$ cat src/rtl/lava_pkg.sv
// Shared types and instruction-word field helpers for the LAVA sequencer.
package lava_pkg;

  typedef enum logic [1:0] {
    IDLE  = 2'd0,
    ISSUE = 2'd1,
    DRAIN = 2'd2,
    DONE  = 2'd3
  } state_t;

  // Wide carrier types let the field helpers serve any DATA_W/LANES/OP_W;
  // callers cast the result down to the real field width.
  localparam int MAX_WORD_W  = 512;
  localparam int MAX_FIELD_W = 64;

  // Default terminating opcode: all ones at whatever width the caller uses.
  localparam logic [MAX_FIELD_W-1:0] HALT_OP_DEFAULT = '1;

  function automatic logic [MAX_FIELD_W-1:0] field_mask(input int w);
    return (MAX_FIELD_W'(1) << w) - MAX_FIELD_W'(1);
  endfunction

  // Opcode sits above all lane operand pairs.
  function automatic logic [MAX_FIELD_W-1:0] word_op(input logic [MAX_WORD_W-1:0] word,
                                                     input int data_w, input int lanes,
                                                     input int op_w);
    return MAX_FIELD_W'(word >> (lanes * 2 * data_w)) & field_mask(op_w);
  endfunction

  // Each lane is {a,b}: a in the upper half of the lane slot.
  function automatic logic [MAX_FIELD_W-1:0] word_a(input logic [MAX_WORD_W-1:0] word,
                                                    input int lane, input int data_w);
    return MAX_FIELD_W'(word >> (lane * 2 * data_w + data_w)) & field_mask(data_w);
  endfunction

  function automatic logic [MAX_FIELD_W-1:0] word_b(input logic [MAX_WORD_W-1:0] word,
                                                    input int lane, input int data_w);
    return MAX_FIELD_W'(word >> (lane * 2 * data_w)) & field_mask(data_w);
  endfunction

endpackage

$ cat src/rtl/lava_seq_inflight.sv
// Valid delay line matching the ALU latency; its tail is the RAM write strobe.
module lava_inflight #(
  parameter int DEPTH = 2
) (
  input  logic clk,
  input  logic rst,
  input  logic valid_in,
  output logic valid_out,
  output logic any_pending
);

  // Every stage except the output one: results that still have to land later.
  localparam logic [DEPTH-1:0] EARLY_MASK = (DEPTH'(1) << (DEPTH - 1)) - DEPTH'(1);

  logic [DEPTH-1:0] stage_reg;
  logic [DEPTH-1:0] stage_next;

  assign stage_next[0] = valid_in;
  generate
    for (genvar gi = 1; gi < DEPTH; gi++) begin : g_stage
      assign stage_next[gi] = stage_reg[gi-1];
    end
  endgenerate

  // Shift the valid bits one stage per cycle; reset drops everything in flight.
  always_ff @(posedge clk or posedge rst) begin
    if (rst) stage_reg <= '0;
    else     stage_reg <= stage_next;
  end

  assign valid_out   = stage_reg[DEPTH-1];
  // High while some issued result has not yet reached the write stage.
  assign any_pending = valid_in | (|(stage_reg & EARLY_MASK));

endmodule

$ cat src/rtl/lava_seq.sv
// LAVA sequencer: fetches packed words, issues them to a pipelined ALU and
// writes each result to RAM ALU_LAT cycles after issue.
module lava_seq
  import lava_pkg::*;
#(
  parameter int DATA_W  = 8,
  parameter int LANES   = 2,
  parameter int OP_W    = 4,
  parameter int ADDR_W  = 3,
  parameter int WADDR_W = 3,
  parameter int ALU_LAT = 2,
  parameter logic [OP_W-1:0] HALT_OP = OP_W'(HALT_OP_DEFAULT)
) (
  input  logic                          clk,
  input  logic                          rst,
  input  logic                          start,
  input  logic [ADDR_W:0]               prog_len,
  output logic [ADDR_W-1:0]             rom_addr,
  input  logic [OP_W+LANES*2*DATA_W-1:0] rom_data,
  output logic [OP_W-1:0]               alu_op,
  output logic [LANES*DATA_W-1:0]       alu_a,
  output logic [LANES*DATA_W-1:0]       alu_b,
  output logic                          alu_valid,
  input  logic [LANES*DATA_W-1:0]       alu_result,
  output logic                          ram_we,
  output logic [WADDR_W-1:0]            ram_addr,
  output logic [LANES*DATA_W-1:0]       ram_wdata,
  output logic                          busy,
  output logic                          done
);

  state_t                  state_reg, state_next;
  logic [ADDR_W:0]         count_reg;
  logic [ADDR_W:0]         len_reg;
  logic [WADDR_W-1:0]      wptr_reg;
  logic                    issue_ok;
  logic                    any_pending;
  logic [MAX_WORD_W-1:0]   rom_word_ext;
  logic [OP_W-1:0]         cur_op;
  logic [LANES*DATA_W-1:0] cur_a;
  logic [LANES*DATA_W-1:0] cur_b;

  // Field extraction of the current ROM word.
  assign rom_word_ext = MAX_WORD_W'(rom_data);
  assign cur_op       = OP_W'(word_op(rom_word_ext, DATA_W, LANES, OP_W));
  generate
    for (genvar gi = 0; gi < LANES; gi++) begin : g_lane
      assign cur_a[gi*DATA_W +: DATA_W] = DATA_W'(word_a(rom_word_ext, gi, DATA_W));
      assign cur_b[gi*DATA_W +: DATA_W] = DATA_W'(word_b(rom_word_ext, gi, DATA_W));
    end
  endgenerate

  // A word issues only while words remain and it is not the HALT word.
  assign issue_ok = (count_reg < len_reg) && (cur_op != HALT_OP);

  // State register.
  always_ff @(posedge clk or posedge rst) begin
    if (rst) state_reg <= IDLE;
    else     state_reg <= state_next;
  end

  // Next-state logic.
  always_comb begin
    state_next = state_reg;
    case (state_reg)
      IDLE:  if (start) state_next = (prog_len == '0) ? DONE : ISSUE;
      ISSUE: if (!issue_ok) state_next = DRAIN;
      DRAIN: if (!any_pending) state_next = DONE;
      DONE:  state_next = IDLE;
      default: state_next = IDLE;
    endcase
  end

  // Status outputs decoded from the state.
  always_comb begin
    busy = 1'b0;
    done = 1'b0;
    case (state_reg)
      IDLE:    busy = 1'b0;
      DONE:    begin busy = 1'b1; done = 1'b1; end
      default: busy = 1'b1;
    endcase
  end

  // Fetch pointer, issue registers and write pointer.
  always_ff @(posedge clk or posedge rst) begin
    if (rst) begin
      rom_addr  <= '0;
      count_reg <= '0;
      len_reg   <= '0;
      wptr_reg  <= '0;
      alu_valid <= 1'b0;
      alu_op    <= '0;
      alu_a     <= '0;
      alu_b     <= '0;
    end else begin
      alu_valid <= 1'b0;
      if (ram_we) wptr_reg <= wptr_reg + 1'b1;
      case (state_reg)
        IDLE: begin
          if (start) begin
            rom_addr  <= '0;
            count_reg <= '0;
            len_reg   <= prog_len;
            wptr_reg  <= '0;
          end
        end
        ISSUE: begin
          if (issue_ok) begin
            alu_valid <= 1'b1;
            alu_op    <= cur_op;
            alu_a     <= cur_a;
            alu_b     <= cur_b;
            rom_addr  <= rom_addr + 1'b1;
            count_reg <= count_reg + 1'b1;
          end
        end
        default: ;
      endcase
    end
  end

  lava_inflight #(
    .DEPTH(ALU_LAT)
  ) u_inflight (
    .clk        (clk),
    .rst        (rst),
    .valid_in   (alu_valid),
    .valid_out  (ram_we),
    .any_pending(any_pending)
  );

  assign ram_addr  = wptr_reg;
  assign ram_wdata = alu_result;

endmodule
$ cat config.mk
export PLATFORM = asap7
export DESIGN_NAME = lava_seq
export DESIGN_NICKNAME = d
export VERILOG_FILES = /design/src/rtl/lava_pkg.sv /design/src/rtl/lava_seq_inflight.sv /design/src/rtl/lava_seq.sv
export SDC_FILE = /design/constraint.sdc
export NUM_CORES = 1
export LEC_CHECK = 0
export BUFFER_PORTS_ARGS = -buffer_cell BUFx2_ASAP7_75t_R
export CORE_MARGIN = 1.2
export CORE_UTILIZATION = 50
export CORNER = BC
export DETAILED_ROUTE_END_ITERATION = 10
export PLACE_DENSITY = 0.81
export REMOVE_ABC_BUFFERS = 1
export SYNTH_ARGS = -nofsm -noshare
export SYNTH_HDL_FRONTEND = slang
export SYNTH_HIERARCHICAL = 1
export SYNTH_MINIMUM_KEEP_SIZE = 0
export SYNTH_SLANG_ARGS = --single-unit
$ cat constraint.sdc
# times in ps, capacitances in fF
create_clock -name clk -period 210 [get_ports clk]
set_clock_uncertainty 5 [all_clocks]
set_input_delay 31.5 -clock clk [delete_from_list [all_inputs] [get_ports clk]]
set_output_delay 31.5 -clock clk [all_outputs]
set_load 0.5 [all_outputs]
== After elaboration in Yosys (flattened, before gate mapping) ==
Cells that the tools add are included.

* $add $sub $neg: 3
* Multipliers: 0
* Divide/modulo/power cells: 0
* Order comparisons: 1
* Equality and inequality tests: 8
* Shift-type cells: 0
* Mux-type cells: 18
* Bitwise gates (word level): 1
* Reductions and logical operators: 8

{| class="wikitable"
|+ Operators by type and width
! operator !! number
|-
| $mux 3 || 5
|-
| $mux 2 || 4
|-
| $mux 4 || 2
|-
| $ne 2x2->1 const B || 4
|-
| $pmux 2 s4 || 1
|-
| $pmux 4 s2 || 1
|-
| $add 3x1->3 const B || 2
|-
| $pmux 3 s2 || 1
|-
| $reduce_and 3->1 || 2
|-
| $add 4x1->4 const B || 1
|-
| $eq 2x2->1 const B || 2
|-
| $logic_not 4->1 || 1
|-
| $lt 4x4->1 || 1
|-
| $mux 1 || 4
|-
| $ne 4x4->1 const B || 1
|-
| $reduce_and 2->1 || 2
|-
| $eq 2x1->1 const B || 1
|-
| $logic_not 2->1 || 1
|-
| $reduce_bool 2->1 || 1
|-
| $logic_and 1x1->1 || 1
|-
| $or 1x1->1 || 1
|}

* Flip-flop bits (word level): 55
* Bits in latches: 0
* RAM bits: 0
* ROM bits: 0
* Bits of input ports: 59
* Output and inout port bits: 62
* Memories kept: 0

== Longest topological paths before layout ==
Gate-level depths: netlist of the first run.

* Depth after elaboration: 4
* Gate-level depth with buffers: 8

== Hierarchy ==
The synthesis of the first run kept the hierarchy.

{| class="wikitable"
|+ Modules (own cells, without submodules)
! module !! instances !! cells an instance !! area an instance (um2)
|-
| lava_seq || 1 || 273 || 38.797
|-
| lava_inflight || 1 || 7 || 1.152
|}

== Worst setup path after synthesis of the first run ==
No wires, ideal clock.

* Path kind: register to register
* From: register count_reg[0]
* To: register count_reg[2]
* Library setup time: 14.7 ps
* Arrival: 180.8 ps
* Data required time: 190.3 ps
* Path slack: 9.5 ps
* Stages on the path, launching flop included: 7
* Buffers on the path: 2
* Cell sequence: DFFASRHQNx1 -> OA211x2 -> OR3x1 -> BUFx3 -> BUFx2 -> AOI211x1 -> AO211x2

* Word-level cells in the longest chain between the ends: 4
* Elaborated cells between the ends (all ways): 7

{| class="wikitable"
|+ Ends and longest elaborated chain
! item !! line !! text
|-
| start: declaration || lava_seq.sv:33 || <nowiki>logic [ADDR_W:0] count_reg;</nowiki>
|-
| start signal: assignment || lava_seq.sv:115 || <nowiki>count_reg <= count_reg + 1'b1;</nowiki>
|-
| $lt 4x4->1 || lava_seq.sv:54 || <nowiki>assign issue_ok = (count_reg < len_reg) && (cur_op != HALT_OP);</nowiki>
|-
| $logic_and 1x1->1 || lava_seq.sv:54 ||
|-
| $ne 2x2->1 (no source line) || - ||
|-
| $reduce_and 3->1 (no source line) || - ||
|}

Several ways; a longest one is shown, not always the timed one. The select of a mux whose other input is x is not followed.
A chain may end at the register's enable or synchronous reset.

== Final worst setup path of the first run ==
* From: register len_reg[0]
* To: register rom_addr[2]

* Word-level cells in the longest chain between the ends: 4

{| class="wikitable"
|+ Ends and longest elaborated chain
! item !! line !! text
|-
| start: declaration || lava_seq.sv:34 || <nowiki>logic [ADDR_W:0] len_reg;</nowiki>
|-
| start signal: assignment || lava_seq.sv:104 || <nowiki>len_reg <= prog_len;</nowiki>
|-
| $lt 4x4->1 || lava_seq.sv:54 ||
|-
| $logic_and 1x1->1 || lava_seq.sv:54 ||
|-
| $ne 2x2->1 (no source line) || - ||
|-
| $reduce_and 3->1 (no source line) || - ||
|-
| end signal: assignment || lava_seq.sv:114 || <nowiki>rom_addr <= rom_addr + 1'b1;</nowiki>
|-
| end: declaration || lava_seq.sv:18 || <nowiki>output logic [ADDR_W-1:0] rom_addr,</nowiki>
|}

No other way between the ends.

==> results of run 1 <==
==> placed cells by master, fill, tap and decap left out, types with 2 or more instances in the layout <==
cell	n
AO211x2	2
INVx1	57
AO21x1	43
NOR2x1	5
DFFASRHQNx1	55
OA211x2	3
BUFx6f	2
OA21x2	40
AND2x2	4
BUFx3	9
AND3x1	6
NAND2x1	3
AOI211x1	4
TIEHIx1	55
BUFx2	133
AO31x2	2
OR3x1	5
AO22x1	2
==> power by group through the flow <==
stage               Sequential [mW]  Clock [mW]  Combinational, mW
detailed placement            0.771           0               1.15
global route                  0.767       0.220               1.23
floorplan                     0.779           0              0.783
finish                        0.757       0.211               1.17
global placement              0.767           0               1.13
CTS                           0.757       0.213               1.17
==> synth_stat cells (2+ instances only) <==
master        n
DFFASRHQNx1  55
AOI211x1      4
NOR2x1        5
OR3x1         6
INVx1        57
AND2x2        4
AND4x1        2
AND3x1        6
OA21x2       40
TIEHIx1       2
BUFx2        26
AO21x1       43
AO211x2       2
NAND2x1       3
AO31x2        2
BUFx6f        2
OA211x2       3
BUFx3         4
AO22x1        2
==> final timing paths <==
kind / endpoint / slack, ps
min: alu_a[8]$_DFFE_PP0P_ / 5
max reg2reg: rom_addr[2]$_DFFE_PP0P_ / 6
min reg2reg: u_inflight/stage_reg[1]$_DFF_PP0_ / 29
max in group asynchronous: alu_a[1]$_DFFE_PP0P_ / 122
max: rom_addr[2]$_DFFE_PP0P_ / 6
min in group asynchronous: u_inflight/stage_reg[1]$_DFF_PP0_ / 12
==> what timing repair did <==
action / 4_1_cts / 5_1_grt
resized for setup: 0 / 5
setup buffers: 0 / 0
hold buffers: 39 / 1
endpoints found under the hold margin: 39 / 1
endpoints found under the setup margin: 0 / 21
==> layer usage <==
layer  routed length (µm)  global-route usage [%]  vias to the layer above
M1                      -                       -                     1160
M2                    265                    15.5                     1592
M3                    426                    17.7                      186
M4                    101                    4.12                       69
M5                     51                    2.65                       14
M6                     10                   0.909                        0
M7                      0                       0                        -
==> through the flow <==
step                TNS, ps  util (%)  setup slack (ps)  hold WS (ps)  std cells
floorplan             -4946         -              -115          13.4        301
global placement          0      64.5              14.7          27.9        466
detailed placement        0      64.5              11.3          29.2        466
CTS                       0      69.4              5.04         0.234        513
global route          -1.80      69.7             -1.80          3.80        514
finish                    0      69.7              6.17          5.09        514
==> worst register-to-register path: stages, from the launching register on <==
cell,delay (ps)
DFFASRHQNx1,44
INVx1,9
OA211x2,28
OR3x2,31
BUFx12f,19
AOI211x1,34
AO211x2,21
==> cell type report <==
type                            instances  area (µm²)  area share (%)
Clock buffer                            7       0.773            1.45
Sequential cell                        55        20.8            39.1
Tap cell                               64        1.87            3.50
Clock inverter                          1      0.0729           0.137
Inverter                               59        2.70            5.06
Tie cell                               55        2.41            4.51
Timing Repair Buffer                  141        10.9            20.4
Multi-Input combinational cell        132        13.8            25.9
==> cells by family (layout without fill, tap and decap cells) <==
kind of cell    count (synthesis)  count (layout)
compound gates                 98              98
xor+xnor                        3               3
buf+inv                        91             208
flops                          55              55
other cells                     2              55
simple gates                   31              31
==> summary.md, run 1 <==
| Metric | Value |
|---|---|
| Status | `finished, final reports clean` |
| Largest family of logic cells by synthesized area | `compound AO/OA/AOI/OAI gates` |
| Avg Vias per Cell | `5.88` |
| Post-synthesis compound-gate area fraction | `25.9%` |
| CTS tree | `done` |
| Num CTS Buffers | `5` |
| Iter 0 DRT Violations | `64` |
| First-pass GRT wire length | `1380 µm` |
| Core ar. | `76.5 µm²` |
| Sw frac | `33.2%` |
| Xor and xnor area share after synthesis | `1.24%` |
| Share of layout cells above drive strength 1 | `46.4%` |
| FFs w/ async S/R, synth | `100%` |
| Port Buffers | `88` |
| RSZ-0062 raised after global routing | `true` |
| Worst Path Buf+Inv | `2` |
| Synth warn | `33` |
| CP Cell Sequence | `INVx1 -> OA211x2 -> OR3x2 -> BUFx12f -> AOI211x1 -> AO211x2` |
| DIE WIDTH | `11.3 µm` |
| Post-synthesis cell type count | `31` |
| Post-synth top area share | `52.2%` |
| Post-DP HPWL | `624 µm` |
| Clk root buf | `BUFx2` |
| Reg2reg path depth | `6` |
| Largest regs | `alu_a (16), alu_b (16)` |
| Area leader, netlist | `DFFASRHQNx1` |
| Tot GR Track Use | `8.31%` |
| Grt total ovfl | `0` |
| CP Depth | `6` |
| Final Hold Fails | `0` |
| P_sw | `between 700 and 800 µW` |
| Hold path depth | `3` |
| CP max-delay cell | `DFFASRHQNx1` |
| Routed wire per std cell | `1.67 µm` |
| Flop pwr share | `35.4%` |
| Gate power share | `54.8%` |
| Worst-Margin Slew | `150 ps` |
| Crit Path Max Fanout | `43` |
| Die Footprint | `129 µm²` |
| Area delta synth->final | `33.5%` |
| GPL Wtd Cong | `~0.57` |
| Sequential area share after synthesis | `about 52%` |
| Peak supply drop | `8.14 mV` |
| Initial Utilization | `52.2%` |
| First-pass iteration count of the detailed router | `3` |
| Crit. Startpoint | `len_reg[0]$_DFFE_PP0P_` |
| Ant diodes | `0` |
| Top delay family on crit path | `compound AO/OA/AOI/OAI gates` |
| R2R Path Start | `len_reg[0]$_DFFE_PP0P_` |
| Vias in the first global route | `3,062` |
| Leakage | `25.0 nW` |
| Mapped cell area | `39.9 µm²` |
| Period utilization | `between 90 and 100%` |
| Flops & latches, synth | `55` |
| Clk buf depth | `2` |
| Largest cells by area after synthesis | `DFFASRHQNx1, OA21x2, AO21x1` |
| Placed instance area | `49.4 µm²` |
| Final wirelength | `856 µm` |
| Cell row count | `32` |
| Final Critical Period | `approximately 200 ps` |
| Worst Hold Class | `primary input to flop` |
| Total number of vias | `3,021` |
| Worst setup SP type | `flop` |
| Largest net degree at the start of global routing | `54` |
| Finished Cell Area | `between 50 and 60 µm²` |
| Max Cap Viol | `0` |
| Slew HR | `53.2%` |
| CP endpoint kind | `flop` |
| Data arrival time of the critical path | `229 ps` |
| Clock Sinks | `55` |
| CTS H-tree depth | `2` |
| Pwr/cell area | `40,100 nW/µm²` |
| Clock Power Share | `9.9%` |
| Worst-Skew Late Latency | `42 ps` |
| Required time of the critical path | `around 240 ps` |
| Die Y-Extent | `11.3 µm` |
| Syn Inst Count | `280` |
| Final total power | `roughly 2.1 mW` |
| Fmax | `approximately 4900 MHz` |
| Crit path kind | `flop to flop` |
| Clock-pin slew on the worst setup and hold paths | `37 ps` |
| Filler cells | `roughly 410` |
| Pins Over Slew Limit | `0` |
| Adder-Cell Fraction of Synth Area | `0%` |
| Critical path's largest stage delay | `44 ps` |
| Internal power | `1.43 mW` |
| Commonest register cell after synthesis | `DFFASRHQNx1` |
| Ports | `121` |
| Post-synthesis simple-gate area fraction | `7.34%` |
| # setup viols final | `0` |
| Antenna Violating Nets Remaining | `0` |
| Syn Area/Cell | `0.143 µm²` |
| DRC | `0` |
| Worst hold start | `rom_data[24]` |
| NumNets Final | `about 510` |
Note: power is estimated with default switching activity, not from simulation.
==> inputs of run 2 (changes only) <==
==> constraint.sdc (replaced) <==
# times in ps, capacitances in fF
create_clock -name clk -period 210 [get_ports clk]
set_clock_uncertainty 5 [all_clocks]
set_input_delay 52.5 -clock clk [delete_from_list [all_inputs] [get_ports clk]]
set_output_delay 52.5 -clock clk [all_outputs]
set_load 0.5 [all_outputs]
==> run 2 against run 1 <==
Effect of this change:
- via count is 5.0% lower
- final cell count fell by 7.4%
- fmax grew 1.8%
- clock power down 24%
- utilization down 4.2 points
==> summary.md, run 2 (synthesis gave the netlist of run 1 again) <==
| Metric | Value |
|---|---|
| Slew HR | `59.6% (+6.3 points)` |
| RSZ-0062 raised after global routing | `false` |
| Most frequent cells in the layout | `BUFx2, INVx1, DFFASRHQNx1, TIEHIx1, AO21x1` |
| Clk root buf | `BUFx2` |
| Max Cap Viol | `0 (unchanged)` |
| Total number of vias | `2,869 (-5.0%)` |
| Final wirelength | `797 µm (-6.9%)` |
| Share of layout cells above drive strength 1 | `41.5% (-4.9 points)` |
| Num CTS Buffers | `5 (unchanged)` |
| Postcts setup bufs | `0 (unchanged)` |
| Vias in the first global route | `2,889 (-5.6%)` |
| Period utilization | `95.4% (-1.7 points)` |
| Worst Hold Class | `primary input to asynchronous set/reset pin` |
| Die Footprint | `129 µm² (unchanged)` |
| Port Buffers | `88 (unchanged)` |
| # setup viols final | `0 (unchanged)` |
| Cell row count | `32 (unchanged)` |
| Final total power | `2.06 mW (-3.7%)` |
| Pwr/cell area | `41,100 nW/µm² (+2.5%)` |
| Status | `finished, final reports clean` |
| Worst setup SP type | `flop` |
| DIE WIDTH | `11.3 µm (unchanged)` |
| Antenna Violating Nets Remaining | `0 (unchanged)` |
| Clock Sinks | `55 (unchanged)` |
| Largest net degree at the start of global routing | `54 (unchanged)` |
| Grt total ovfl | `0 (unchanged)` |
| Clock-pin slew on the worst setup and hold paths | `34 ps (-3 ps)` |
| Pins Over Slew Limit | `0 (unchanged)` |
| GPL Wtd Cong | `0.580 (+1.5%)` |
| Die Y-Extent | `11.3 µm (unchanged)` |
| Clk buf depth | `2 (unchanged)` |
| Final Hold Fails | `0 (unchanged)` |
| First-pass iteration count of the detailed router | `4 (+1)` |
| Data arrival time of the critical path | `225 ps (-4 ps)` |
| Most common cell after layout, fill and taps aside | `BUFx2` |
| Ant diodes | `0 (unchanged)` |
| NumNets Final | `471 (-7.3%)` |
| Largest regs | `alu_a (16), alu_b (16)` |
| Peak supply drop | `9.09 mV (+12%)` |
| Worst-Margin Slew | `129 ps (-20.3 ps)` |
| CTS tree | `done` |
| Final Critical Period | `200 ps (-3.58 ps)` |
| Avg Vias per Cell | `6.03 (+2.6%)` |
| Tot GR Track Use | `7.87% (-0.44 points)` |
| Area delta synth->final | `25.4%` |
| Ports | `121 (unchanged)` |
| Leakage | `22.6 nW (-9.6%)` |
| Crit Path Max Fanout | `24 (-44%)` |
| Core ar. | `76.5 µm² (unchanged)` |
| Routed wire per std cell | `1.67 µm (+0.54%)` |
| CTS H-tree depth | `2 (unchanged)` |
| Crit path kind | `flop to flop` |
| CP endpoint kind | `flop` |
| DRC | `0 (unchanged)` |
| Finished Core Util | `65.5% (-4.2 points)` |
| First-pass GRT wire length | `1300 µm (-5.7%)` |
| Iter 0 DRT Violations | `137 (+110%)` |
| Initial Utilization | `52.2% (unchanged)` |
| Required time of the critical path | `235 ps (about the same)` |
| Worst-Skew Late Latency | `42 ps (about the same)` |
| Fmax | `4990 MHz (+1.8%)` |
| Post-DP HPWL | `614 µm (-1.6%)` |
[run 2: power breakdown]
group / leakage, nW / total (mW) / internal [mW] / switching (mW)
combinational: 15.7 / 1.14 / 0.641 / 0.503
clock: 0.310 / 0.160 / 0.0416 / 0.118
sequential: 6.54 / 0.758 / 0.680 / 0.0779
total: 22.6 / 2.06 / 1.36 / 0.699
[run 2: stage by stage]
step | instances | TNS (ps) | hold slack [ps] | instance area, µm² | setup WS (ps)
2_1_floorplan | 301 | -4946 | 30.4 | 39.7 | -115
3_3_place_gp | 468 | 0 | 32.7 | 49.4 | 11.6
3_5_place_dp | 468 | 0 | 33.0 | 49.4 | 10.8
4_1_cts | 476 | 0 | 10.5 | 50.0 | 4.23
5_1_grt | 476 | 0 | 9.53 | 50.1 | 1.91
6_report | 476 | 0 | 10.1 | 50.1 | 9.75
[run 2: area by class of cell]
type / instances / area (µm²)
Fill cell: 429 / 26.4
Inverter: 59 / 2.70
Multi-Input combinational cell: 132 / 13.9
Clock buffer: 6 / 0.437
Clock inverter: 1 / 0.0729
Tap cell: 64 / 1.87
Sequential cell: 55 / 20.8
Tie cell: 55 / 2.41
Timing Repair Buffer: 104 / 7.92
[run 2: timing repair]
item | CTS | global route
endpoints found under the setup margin | 0 | 22
hold buffers | 1 | 0
endpoints found under the hold margin | 2 | 0
gates resized for setup | 0 | 2
[run 2: routing by layer]
metal | GRT usage, % | routed length, µm | vias to the layer above
M4 | 4.44 | 99 | 74
M1 | - | - | 1085
M6 | 0.909 | 10 | 0
M2 | 15.7 | 264 | 1533
M3 | 15.3 | 367 | 163
M5 | 2.88 | 55 | 14
M7 | 0 | 0 | -
[run 2: critical path: stages, from the launching register on]
cell and delay (ps):
DFFASRHQNx1 52, XOR2x1 20, OR3x1 14, AND4x2 34, BUFx6f 22, AO21x1 18, OA21x2 16
[run 2: final timing paths]
path                       cells after the start                   start                                end  slack, ps
max in group asynchronous                      4                     rst              alu_op[1]$_DFFE_PP0P_        116
min in group clk                               2             rom_data[1]               alu_b[1]$_DFFE_PP0P_         15
hold reg to reg                                1     alu_valid$_DFF_PP0_  u_inflight/stage_reg[0]$_DFF_PP0_         31
setup / recovery                               6  len_reg[3]$_DFFE_PP0P_               alu_a[6]$_DFFE_PP0P_         10
setup reg to reg                               6  len_reg[3]$_DFFE_PP0P_               alu_a[6]$_DFFE_PP0P_         10
hold / removal                                 3                     rst  u_inflight/stage_reg[0]$_DFF_PP0_         10
